`src/rtl/voice_allocator.sv`:
```
// voice_allocator
//   Accepts note requests from the song reader and assigns each one to a free
//   voice of the note player, lowest index first. Tracks the remaining
//   duration of every voice in beats and emits per-voice load strobes and
//   done pulses. With STEAL_EN set, a request arriving while all voices are
//   busy replaces the voice with the least time left (lowest index on ties).
//
// Ports
//   clk           system clock
//   reset         asynchronous, active-high reset
//   play_enable   1 = count beats and accept requests, 0 = freeze
//   beat          one-cycle beat tick
//   req_valid     note request present
//   req_note      note code, sampled on accept
//   req_duration  length in beats, sampled on accept; 0 = rest
//   req_ready     request accepted this cycle when high together with req_valid
//   voice_load    one-cycle load strobe per voice
//   voice_note    held note per voice, voice i at [i*NOTE_W +: NOTE_W]
//   voice_active  voice i is sounding
//   voice_done    one-cycle pulse when voice i's duration runs out
//   steal_event   one-cycle pulse when an accepted note replaced a busy voice
//   all_idle      no voice active
module voice_allocator #(
    parameter int NUM_VOICES = 3,
    parameter int NOTE_W     = 6,
    parameter int DUR_W      = 6,
    parameter int STEAL_EN   = 0
) (
    input  logic                         clk,
    input  logic                         reset,
    input  logic                         play_enable,
    input  logic                         beat,
    input  logic                         req_valid,
    input  logic [NOTE_W-1:0]            req_note,
    input  logic [DUR_W-1:0]             req_duration,
    output logic                         req_ready,
    output logic [NUM_VOICES-1:0]        voice_load,
    output logic [NUM_VOICES*NOTE_W-1:0] voice_note,
    output logic [NUM_VOICES-1:0]        voice_active,
    output logic [NUM_VOICES-1:0]        voice_done,
    output logic                         steal_event,
    output logic                         all_idle
);

    localparam int   IDX_W     = (NUM_VOICES > 1) ? $clog2(NUM_VOICES) : 1;
    localparam logic CAN_STEAL = (STEAL_EN != 0);

    logic [DUR_W-1:0] count [NUM_VOICES];
    logic [IDX_W-1:0] tgt;
    logic             any_free;
    logic             accept;
    logic             load_now;

    // A voice whose last beat lands this cycle is still active here, so it is
    // never chosen as free until the cycle after it expires.
    assign any_free  = |(~voice_active);
    assign req_ready = ~reset & play_enable & (any_free | CAN_STEAL);
    assign accept    = req_valid & req_ready;
    // Rests complete the handshake but load nothing.
    assign load_now  = accept & (req_duration != '0);
    assign all_idle  = ~|voice_active;

    // Target: lowest free voice, otherwise the busy voice with the smallest
    // count (strict < keeps the lowest index on ties).
    always_comb begin : target_select
        logic             found;
        logic [DUR_W-1:0] best;
        // NOTE: every variable gets a default before any conditional update,
        // otherwise the untaken paths would infer latches.
        found = 1'b0;
        best  = count[0];
        tgt   = '0;
        for (int i = 0; i < NUM_VOICES; i++) begin
            if (!found && !voice_active[i]) begin
                found = 1'b1;
                tgt   = IDX_W'(i);
            end
        end
        if (!found) begin
            for (int i = 1; i < NUM_VOICES; i++) begin
                if (count[i] < best) begin
                    best = count[i];
                    tgt  = IDX_W'(i);
                end
            end
        end
    end

    always_ff @(posedge clk or posedge reset) begin
        if (reset) begin
            // NOTE: the per-voice count array is small and feeds the steal
            // comparison, so it is reset like ordinary flops rather than
            // being treated as an unreset memory.
            for (int i = 0; i < NUM_VOICES; i++) begin
                count[i] <= '0;
            end
            voice_active <= '0;
            voice_note   <= '0;
            voice_load   <= '0;
            voice_done   <= '0;
            steal_event  <= 1'b0;
        end else begin
            // NOTE: non-blocking assignments throughout, so the strobe
            // defaults below are cleanly overridden by later assignments and
            // every read sees the pre-edge state.
            voice_load  <= '0;
            voice_done  <= '0;
            steal_event <= 1'b0;
            if (load_now) begin
                voice_load[tgt] <= 1'b1;
                steal_event     <= voice_active[tgt];
            end
            for (int i = 0; i < NUM_VOICES; i++) begin
                if (load_now && (tgt == IDX_W'(i))) begin
                    // A loaded voice takes the full duration and skips this
                    // beat; a stolen voice therefore never reports done.
                    count[i]                          <= req_duration;
                    voice_active[i]                   <= 1'b1;
                    voice_note[i*NOTE_W +: NOTE_W]    <= req_note;
                end else if (play_enable && beat && voice_active[i]) begin
                    if (count[i] == DUR_W'(1)) begin
                        count[i]        <= '0;
                        voice_active[i] <= 1'b0;
                        voice_done[i]   <= 1'b1;
                    end else begin
                        count[i] <= count[i] - DUR_W'(1);
                    end
                end
            end
        end
    end

endmodule
```
`config.mk`:
```
export PLATFORM = asap7
export DESIGN_NAME = voice_allocator
export DESIGN_NICKNAME = d
export VERILOG_FILES = /design/src/rtl/voice_allocator.sv
export SDC_FILE = /design/constraint.sdc
export NUM_CORES = 1
export LEC_CHECK = 0
export ABC_AREA = 1
export ABC_CLOCK_PERIOD_IN_PS = 770
export BUFFER_PORTS_ARGS = -buffer_cell BUFx2_ASAP7_75t_R
export CAP_MARGIN = 40
export CELL_PAD_IN_SITES_DETAIL_PLACEMENT = 0
export CELL_PAD_IN_SITES_GLOBAL_PLACEMENT = 1
export CORE_MARGIN = 1.5
export CORE_UTILIZATION = 51
export CORNER = TC
export DETAILED_ROUTE_END_ITERATION = 8
export HOLD_SLACK_MARGIN = 2.0
export PLACE_DENSITY = 0.95
export SETUP_SLACK_MARGIN = 5.0
export SYNTH_ARGS = -nofsm -noshare
export SYNTH_HDL_FRONTEND = slang
export SYNTH_SLANG_ARGS = --single-unit
```
`constraint.sdc`:
```
# times in ps, capacitances in fF
create_clock -name clk -period 770 [get_ports clk]
set_input_delay 115.5 -clock clk [delete_from_list [all_inputs] [get_ports clk]]
set_output_delay 115.5 -clock clk [all_outputs]
set_load 5 [all_outputs]
```
==> results of run 1 <==
## path summary, 6_finish.rpt
check,from,to,slack (ps),cells past startpoint
worst max-delay path,count[9],voice_note[1],239,13
worst min-delay path,voice_active[0],voice_active[0],60,1
worst max register to register,count[9],voice_note[1],239,13
worst min register to register,voice_active[0],voice_active[0],60,1
max in group asynchronous,reset,count[2],630,3
min in group asynchronous,reset,voice_note[8],95,3
## worst max-delay path, stage by stage (launching register included)
cell and delay [ps]:
DFFASRHQNx1_ASAP7_75t_R 112, INVx5_ASAP7_75t_R 29, NAND2x1_ASAP7_75t_R 17, AO21x1_ASAP7_75t_R 28
OAI21x1_ASAP7_75t_R 46, NOR3x1_ASAP7_75t_R 43, OAI21x1_ASAP7_75t_R 20, AOI21x1_ASAP7_75t_R 22
AOI21x1_ASAP7_75t_R 27, AOI21x1_ASAP7_75t_R 39, BUFx6f_ASAP7_75t_R 36, NAND2x2_ASAP7_75t_R 46
NAND2x1_ASAP7_75t_R 22, OAI21x1_ASAP7_75t_R 11
## registers in the layout, indices dropped and copies added (netlist names)
| register | cells |
|---|---|
| voice_done | 3 |
| voice_note | 18 |
| count | 18 |
| voice_load | 3 |
| voice_active | 3 |
## logic make-up (layout without fill, tap and decap cells)
logic type,Yosys count,in the layout,share of synthesized area
flip-flops,45,45,0.3339
AND/OR/NAND/NOR,162,162,0.3219
XOR/XNOR,15,15,0.04737
AO/OA/AOI/OAI,86,86,0.1924
other,2,46,0.001712
buffers and inverters,88,128,0.1027
## power by group
| part | internal [W] | switching, W | total [W] |
|---|---|---|---|
| Sequential | 0.000108 | 0.0000407 | 0.000149 |
| Combinational | 0.000152 | 0.000261 | 0.000413 |
| Clock | 0.00000925 | 0.0000264 | 0.0000356 |
| Total | 0.000270 | 0.000328 | 0.000598 |
## layout make-up
cell class,instances,area [um2],area share
clock inverters,3,0.5103,0.008816
well taps,72,2.100,0.03627
tie cells,46,2.012,0.03476
flip-flops and latches,45,17.06,0.2947
inverters,72,3.426,0.05919
repair buffers,48,3.718,0.06423
clock buffers,5,0.3645,0.006297
multi-input cells,263,28.69,0.4957
## cell usage after synthesis, drive strengths merged
library cell | count | area (um2)
NOR2 | 34 | 3.208
TIELO | 1 | 0.04374
AOI21 | 21 | 2.449
AND3 | 14 | 1.225
OA21 | 8 | 0.8165
NAND3 | 15 | 2.537
NOR3 | 4 | 0.6415
NAND2 | 78 | 7.115
XNOR2 | 5 | 0.8165
TIEHI | 1 | 0.04374
XOR2 | 10 | 1.604
DFFASRHQN | 45 | 17.06
AO21 | 10 | 0.8748
OAI22 | 2 | 0.2916
AND5 | 4 | 0.4666
AND2 | 13 | 1.254
BUF | 16 | 1.837
OAI21 | 40 | 4.666
AO221 | 5 | 0.7290
INV | 72 | 3.412
## routing by layer
layer | up-vias | wire, um | GRT usage
M1 | 1363 | - | -
M2 | 1959 | 406 | 0.1858
M3 | 232 | 516 | 0.1557
M4 | 46 | 103 | 0.02358
M5 | 0 | 44 | 0.01763
M6 | 0 | 0 | 0
M7 | - | 0 | 0
## per-stage QoR
step / util / hold slack [ps] / std cells / total power (W) / area (um2)
floorplan: - / 57.93 / 442 / 0.0005175 / 53.01
global placement: 0.5835 / 60.46 / 544 / 0.0005548 / 56.66
detailed placement: 0.5871 / 62.63 / 546 / 0.0005648 / 57.01
CTS: 0.5961 / 60.85 / 554 / 0.0005994 / 57.88
global route: 0.5961 / 63.34 / 554 / 0.0006218 / 57.88
finish: 0.5961 / 60.13 / 554 / 0.0005979 / 57.88
==> summary.md, run 1 <==
| Metric | Value |
|---|---|
| Path class of the lowest-slack min-delay path | `reg -> reg` |
| Synth cell types | `32` |
| Post-CTS Hold Buffers | `0` |
| Cell area after synthesis | `51.09 um2` |
| Final GP Congestion | `0.6009` |
| Diode insertion count for antenna repair | `0` |
| Pwr/cell area | `10330 mW/mm2` |
| Number of instances in the synthesized netlist | `398` |
| Period Utilization, post-route | `0.6900` |
| Hpwl dp | `873.3 um` |
| Slew of the pin with the lowest slew margin | `172.1 ps` |
| Die Outline Area | `169.2 um2` |
| Total global routing overflow | `0` |
| Count of routing violations after the opening detailed-route iteration | `88` |
| Setup slack after layout | `238.7 ps` |
| Wire length after detailed routing | `1071 um` |
| Resize count post-CTS | `0` |
| Global-route usage over all layers | `0.07854` |
| Final total negative setup slack | `0 ps` |
| Number of nets at the end of the flow | `498` |
| Maximum operating frequency | `1882 MHz` |
| Drc violations | `0` |
| Detailed-route via count | `3600` |
| Synthesis-to-layout area growth | `13.30%` |
| Worst Path Max Fanout | `16` |
| Core Region | `97.10 um2` |
| Via density per instance | `6.498` |
| Number of detailed-routing iterations run before antenna repair | `4` |
| Post-CTS setup-driven buffer insertion count | `0` |
| Critical Setup Path Class | `reg -> reg` |
| Via count of the first global-routing pass | `3324` |
| Most common cell after layout, fill and taps aside | `NAND2x1_ASAP7_75t_R` |
| Number of pins with negative max-slew slack in the final report | `0` |
| Die extent in y | `13.01 um` |
| Global-route wire length before repair | `1700 um` |
| Sequential share of the synthesized area | `0.3339` |
| Synthesized area divided by synthesized cell count | `0.1284 um2` |
| Die span in x | `13.01 um` |
| Peak supply drop | `0.004863 V` |
| Critical path required time | `809 ps` |
| Total count of hold-check failures in the final report | `0` |
| Clock tree root driver cell | `BUFx2_ASAP7_75t_R` |
| Number of clock sinks | `45` |
| Antenna violation net count after detailed routing | `0` |
| Worst setup slack before clock tree synthesis | `251.1 ps` |
| WP data arrival | `571 ps` |
| Number of max-capacitance violations reported | `0` |
| CTS tree | `done` |
| Std cell rows | `36` |
| Number of levels in the clock H-tree | `2` |
| Buffers from clock root to sink, at most | `2` |
| Number of fillers in the final layout | `524` |
| Leakage | `37.56 nW` |
| Worst setup skew after layout | `7.615 ps` |
| Share of layout cells above drive strength 1 | `0.2303` |
| Max_slew headroom | `0.4622` |
| Number of top-level design ports | `47` |
| Crit start category | `flip-flop` |
| Final critical delay including setup and external delays | `531.3 ps` |
| RSZ-0062 raised after global routing | `no` |
| Status | `finished clean` |
| Starting density of the core | `0.5261` |
| Pin count of the biggest net entering global routing | `46` |
| Source-to-sink clock delay at the later pin of the worst-skew pair | `60 ps` |
| Synthesis Warnings | `1` |
| CTS buffer count | `5` |
| Commonest non-fill, non-tap cells in the layout | `NAND2x1_ASAP7_75t_R, INVx1_ASAP7_75t_R, BUFx2_ASAP7_75t_R` |
| Final setup violation count | `0` |
| Clock slew at reported path FFs | `49 ps` |
| Flip-flop and latch count after synthesis | `45` |
| Endpoint class of the critical path | `flip-flop` |
| Number of port buffers | `45` |
| WL per Instance | `1.933 um` |
Note: power is estimated with default switching activity, not from simulation.
==> inputs of run 2 (changes only) <==
--- a/config.mk
+++ b/config.mk
@@ -6,17 +6,17 @@
 export NUM_CORES = 1
 export LEC_CHECK = 0
 export ABC_AREA = 1
-export ABC_CLOCK_PERIOD_IN_PS = 770
+export ABC_CLOCK_PERIOD_IN_PS = 450
 export BUFFER_PORTS_ARGS = -buffer_cell BUFx2_ASAP7_75t_R
 export CAP_MARGIN = 40
 export CELL_PAD_IN_SITES_DETAIL_PLACEMENT = 0
 export CELL_PAD_IN_SITES_GLOBAL_PLACEMENT = 1
 export CORE_MARGIN = 1.5
-export CORE_UTILIZATION = 51
+export CORE_UTILIZATION = 42
 export CORNER = TC
 export DETAILED_ROUTE_END_ITERATION = 8
 export HOLD_SLACK_MARGIN = 2.0
-export PLACE_DENSITY = 0.95
+export PLACE_DENSITY = 0.87
 export SETUP_SLACK_MARGIN = 5.0
 export SYNTH_ARGS = -nofsm -noshare
 export SYNTH_HDL_FRONTEND = slang
==> constraint.sdc (replaced) <==
# times in ps, capacitances in fF
create_clock -name clk -period 450 [get_ports clk]
set_input_delay 67.5 -clock clk [delete_from_list [all_inputs] [get_ports clk]]
set_output_delay 67.5 -clock clk [all_outputs]
set_load 5 [all_outputs]
==> summary.md, run 2 (synthesis gave the netlist of run 1 again) <==
| Metric | Value |
|---|---|
| CTS tree | `done` |
| Final GP Congestion | `0.5718` |
| WP data arrival | `476 ps` |
| Total count of hold-check failures in the final report | `0` |
| Detailed-route via count | `3706` |
| Number of clock sinks | `45` |
| Number of cells on the worst hold path | `2` |
| Final setup violation count | `0` |
| Via count of the first global-routing pass | `3422` |
| Count of routing violations after the opening detailed-route iteration | `54` |
| Area of combinational cells with multiple inputs | `28.82 um2` |
| CTS buffer count | `5` |
| Synthesis-to-layout area growth | `19.86%` |
| Std cell rows | `40` |
| Crit start category | `flip-flop` |
| Buffers from clock root to sink, at most | `2` |
| Number of levels in the clock H-tree | `2` |
| Global-route usage over all layers | `0.06760` |
| Wire length after detailed routing | `1100 um` |
| WL per Instance | `1.855 um` |
| Critical Setup Path Class | `reg -> reg` |
| Slew of the pin with the lowest slew margin | `140.1 ps` |
| Final-layout worst hold slack | `22.40 ps` |
| Peak supply drop | `0.007877 V` |
| Final Core Density | `0.5147` |
| Storage element area | `17.06 um2` |
| Hpwl dp | `870.7 um` |
| Final total negative setup slack | `0 ps` |
| Total length of routed M4 wires | `73 um` |
| Total global routing overflow | `0` |
| Diode insertion count for antenna repair | `0` |
| Drc violations | `0` |
| Core Region | `119.0 um2` |
| Pwr/cell area | `18170 mW/mm2` |
| Share of layout cells above drive strength 1 | `0.2788` |
| Maximum operating frequency | `2309 MHz` |
| Max_slew headroom | `0.5623` |
| Number of cells on the worst reg-to-reg path | `14` |
| Global-route wire length before repair | `1736 um` |
| Final critical delay including setup and external delays | `433.0 ps` |
| Most common cell after layout, fill and taps aside | `NAND2x1_ASAP7_75t_R` |
| Number of top-level design ports | `47` |
| Length of routed wiring on M2 | `429 um` |
| Clock tree root driver cell | `BUFx4_ASAP7_75t_R` |
| Critical path required time | `493 ps` |
| Clock slew at reported path FFs | `33 ps` |
| Number of nets at the end of the flow | `529` |
| Antenna violation net count after detailed routing | `0` |
| Number of pins with negative max-slew slack in the final report | `0` |
| Endpoint class of the critical path | `flip-flop` |
| Path class of the lowest-slack min-delay path | `in -> reg` |
| Number of detailed-routing iterations run before antenna repair | `3` |
| Source-to-sink clock delay at the later pin of the worst-skew pair | `61 ps` |
| Starting density of the core | `0.4294` |
| Die extent in y | `14.03 um` |
| Period Utilization, post-route | `0.9622` |
| Via density per instance | `6.250` |
| Biggest regs | `count (18), voice_note (18)` |
| Worst setup skew after layout | `5.391 ps` |
| Die Outline Area | `196.8 um2` |
| Status | `finished clean` |
| Leakage | `41.93 nW` |
| Die span in x | `14.03 um` |
| Worst Path Max Fanout | `16` |
| Number of port buffers | `45` |
| RSZ-0062 raised after global routing | `no` |
| Number of max-capacitance violations reported | `0` |
| Routed M3 length | `559 um` |
| Commonest non-fill, non-tap cells in the layout | `NAND2x1_ASAP7_75t_R, INVx1_ASAP7_75t_R, DFFASRHQNx1_ASAP7_75t_R, TIEHIx1_ASAP7_75t_R, BUFx2_ASAP7_75t_R` |
| Topmost layer with routed signal wires | `M5` |
| Number of fillers in the final layout | `594` |
| Pin count of the biggest net entering global routing | `46` |
[run 2: layer usage]
| layer | global-route usage | up-vias |
|---|---|---|
| M4 | 0.01631 | 35 |
| M1 | - | 1425 |
| M5 | 0.01427 | 0 |
| M2 | 0.1567 | 2065 |
| M6 | 0 | 0 |
| M7 | 0 | - |
| M3 | 0.1400 | 181 |
[run 2: timing repair]
item,in CTS,in global routing
setup buffers,2,11
pin swaps,0,3
hold buffers,0,0
endpoints found under the setup margin,7,32
resized for setup,0,1
[run 2: path summary, 6_finish.rpt]
path | startpoint | to | slack [ps]
max | count[17] | voice_note[4] | 17
min | req_note[2] | voice_note[8] | 22
min in group asynchronous | reset | voice_load[0] | 49
max reg2reg | count[17] | voice_note[4] | 17
max in group asynchronous | reset | count[1] | 365
min reg2reg | voice_active[0] | voice_active[0] | 62
[run 2: through the flow]
stage | setup WS, ps | cells | instance area (um2) | power [W]
after floorplan | 26.90 | 442 | 53.03 | 0.0008854
after global placement | 4.450 | 572 | 58.76 | 0.0009914
after detailed placement | 1.493 | 572 | 58.76 | 0.0009979
after CTS | 5.096 | 582 | 60.03 | 0.001074
after global routing | 2.732 | 593 | 61.24 | 0.001157
final | 16.99 | 593 | 61.24 | 0.001113
[run 2: area by class of cell]
class	count	area share
multi-input cells	263	0.4707
flip-flops and latches	45	0.2786
repair buffers	79	0.1069
inverters	72	0.05595
well taps	80	0.03810
tie cells	46	0.03286
clock inverters	3	0.008571
clock buffers	5	0.008333
[run 2: power by group]
group	leakage, nW	total (W)	internal (W)	switching (W)
Combinational	33.4	0.000807	0.000317	0.000489
Sequential	7.60	0.000235	0.000186	0.0000491
Clock	0.978	0.0000708	0.0000248	0.0000460
[run 2: worst max-delay path: stages (launching register included)]
cell and delay [ps]:
DFFASRHQNx1_ASAP7_75t_R 79, XNOR2x2_ASAP7_75t_R 48, NAND2x1_ASAP7_75t_R 28, OAI21x1_ASAP7_75t_R 27
BUFx6f_ASAP7_75t_R 27, NOR2x2_ASAP7_75t_R 23, NAND2x1_ASAP7_75t_R 16, AOI21x1_ASAP7_75t_R 17
AOI21x1_ASAP7_75t_R 17, NAND3x1_ASAP7_75t_R 23, AOI21x1_ASAP7_75t_R 25, NAND2x2_ASAP7_75t_R 18
BUFx6f_ASAP7_75t_R 29, NAND2x1_ASAP7_75t_R 17, OAI21x1_ASAP7_75t_R 10
==> inputs of run 3 (changes only) <==
--- a/config.mk
+++ b/config.mk
@@ -12,11 +12,11 @@
 export CELL_PAD_IN_SITES_DETAIL_PLACEMENT = 0
 export CELL_PAD_IN_SITES_GLOBAL_PLACEMENT = 1
 export CORE_MARGIN = 1.5
-export CORE_UTILIZATION = 42
+export CORE_UTILIZATION = 32
 export CORNER = TC
 export DETAILED_ROUTE_END_ITERATION = 8
 export HOLD_SLACK_MARGIN = 2.0
-export PLACE_DENSITY = 0.87
+export PLACE_DENSITY = 0.67
 export SETUP_SLACK_MARGIN = 5.0
 export SYNTH_ARGS = -nofsm -noshare
 export SYNTH_HDL_FRONTEND = slang
==> summary.md, run 3 (synthesis gave the netlist of run 1 again) <==
| Metric | Value |
|---|---|
| Status | `finished clean` |
| Clock tree root driver cell | `BUFx4_ASAP7_75t_R` |
| Critical Setup Path Class | `reg -> reg` |
| Path class of the lowest-slack min-delay path | `in -> reg` |
| Die Outline Area | `244.5 um2` |
| Final GP Congestion | `0.5612` |
| CTS buffer count | `5` |
| Critical path required time | `491 ps` |
| Wire length after detailed routing | `1192 um` |
| Number of cells on the worst hold path | `2` |
| Die span in x | `15.64 um` |
| RSZ-0062 raised after global routing | `no` |
| Maximum operating frequency | `2329 MHz` |
| Total global routing overflow | `0` |
| Detailed-route via count | `3738` |
| Number of clock sinks | `45` |
| Drc violations | `0` |
| Clock slew at reported path FFs | `29 ps` |
| Die extent in y | `15.64 um` |
| Final critical delay including setup and external delays | `429.4 ps` |
| Number of cells after detailed placement | `583` |
| Source-to-sink clock delay at the later pin of the worst-skew pair | `59 ps` |
| Synthesis-to-layout area growth | `21.26%` |
| Launch point of the worst hold path | `req_note[2]` |
| Pwr/cell area | `18370 mW/mm2` |
| Endpoint class of the critical path | `flip-flop` |
| Number of max-capacitance violations reported | `0` |
| Buffers from clock root to sink, at most | `2` |
| Final setup violation count | `0` |
| Number of port buffers | `45` |
| Worst flop-to-flop path startpoint | `count[8]` |
| Share of layout cells above drive strength 1 | `0.2882` |
| Post-route non-filler standard cell count | `609` |
| Core Region | `156.3 um2` |
| Period Utilization, post-route | `0.9541` |
| WP data arrival | `470 ps` |
| WL per Instance | `1.957 um` |
| Worst Path Max Fanout | `6` |
| Count of routing violations after the opening detailed-route iteration | `38` |
| Max_slew headroom | `0.5467` |
| Number of pins with negative max-slew slack in the final report | `0` |
| Global-route usage over all layers | `0.05959` |
| Number of cells on the worst reg-to-reg path | `15` |
| Diode insertion count for antenna repair | `0` |
| Hpwl dp | `956.4 um` |
| Number of fillers in the final layout | `793` |
| Std cell rows | `46` |
| Biggest regs | `count (18), voice_note (18)` |
| Global-route wire length before repair | `1843 um` |
| Storage element area | `17.06 um2` |
| Commonest non-fill, non-tap cells in the layout | `NAND2x1_ASAP7_75t_R, INVx1_ASAP7_75t_R, BUFx2_ASAP7_75t_R` |
| Most common cell after layout, fill and taps aside | `NAND2x1_ASAP7_75t_R` |
| Number of detailed-routing iterations run before antenna repair | `3` |
| Startpoint of the worst setup timing path | `count[8]` |
| Pin count of the biggest net entering global routing | `46` |
| Post-CTS Hold Buffers | `0` |
| Final Core Density | `0.3964` |
| CTS tree | `done` |
| Peak supply drop | `0.003727 V` |
| Leakage | `42.72 nW` |
| Area of combinational cells with multiple inputs | `28.94 um2` |
| Number of nets at the end of the flow | `533` |
| Antenna violation net count after detailed routing | `0` |
| Slew of the pin with the lowest slew margin | `145.0 ps` |
| Via density per instance | `6.138` |
| Total count of hold-check failures in the final report | `0` |
| Number of levels in the clock H-tree | `2` |
| Starting density of the core | `0.3269` |
| Setup slack after layout | `20.64 ps` |
| Worst setup skew after layout | `4.735 ps` |
| Worst setup slack before clock tree synthesis | `-7.148 ps` |
| Via count of the first global-routing pass | `3431` |
| Crit start category | `flip-flop` |
| Number of top-level design ports | `47` |
[run 3: cell count changes in the layout (fill, tap and decap cells not counted), sizes merged]
| cell | previous run | this run |
|---|---|---|
| BUF | 84 | 89 |
| CKINVDC | 1 | 0 |
[run 3: power by group]
group / total (W) / leakage, nW / switching, W / internal, W
combinational: 0.000839 / 34.3 / 0.000502 / 0.000337
sequential: 0.000232 / 7.60 / 0.0000457 / 0.000186
clock: 0.0000672 / 0.870 / 0.0000426 / 0.0000246
[run 3: worst paths after layout]
kind,slack [ps],to
max,21,count[13]
min,27,voice_note[8]
max reg2reg,21,count[13]
min reg2reg,60,voice_active[0]
max in group asynchronous,358,count[0]
min in group asynchronous,52,count[6]
[run 3: cell type report]
class,instances,area share
Multi-Input combinational cell,263,0.4672
Inverter,72,0.05531
Timing Repair Buffer,83,0.1141
Tie cell,46,0.03248
Clock buffer,6,0.009414
Clock inverter,2,0.002824
Tap cell,92,0.04330
Sequential cell,45,0.2754
[run 3: worst max-delay path: stages, from the launching register on]
cell and delay (ps):
DFFASRHQNx1_ASAP7_75t_R 78, BUFx3_ASAP7_75t_R 32, NOR2x2_ASAP7_75t_R 13, NOR2x2_ASAP7_75t_R 13
NOR2x1_ASAP7_75t_R 13, AOI21x1_ASAP7_75t_R 31, BUFx6f_ASAP7_75t_R 30, NAND2x2_ASAP7_75t_R 23
NOR2x1_ASAP7_75t_R 23, OAI21x1_ASAP7_75t_R 17, AOI21x1_ASAP7_75t_R 13, NAND3x1_ASAP7_75t_R 20
AOI21x1_ASAP7_75t_R 23, AOI21x1_ASAP7_75t_R 42, NAND2x1_ASAP7_75t_R 20, NAND2x1_ASAP7_75t_R 16
[run 3: through the flow]
| stage | setup TNS [ps] | hold WS (ps) | total power [W] | instance area, um2 |
|---|---|---|---|---|
| detailed placement | -26.02 | 61.53 | 0.001000 | 59.02 |
| global route | 0 | 23.97 | 0.001184 | 61.95 |
| global placement | -10.84 | 61.21 | 0.0009968 | 59.02 |
| finish | 0 | 26.98 | 0.001138 | 61.95 |
| CTS | 0 | 26.01 | 0.001093 | 60.73 |
| floorplan | 0 | 57.93 | 0.0008854 | 53.03 |
[run 3: layer usage]
metal,vias to the layer above,part of all wire,routed length [um],GRT usage
M1,1432,-,-,-
M5,0,0.021,25,0.01112
M2,2134,0.38,453,0.1286
M7,-,0,0,0
M6,0,0,0,0
M4,24,0.083,99,0.02549
M3,148,0.51,613,0.1235
[run 3: what timing repair did]
item / 4_1_cts / 5_1_grt
resized for setup: 1 / 7
hold endpoints to repair: 0 / 0
setup buffers: 8 / 10
endpoints found under the setup margin: 11 / 23
pin swaps: 0 / 9
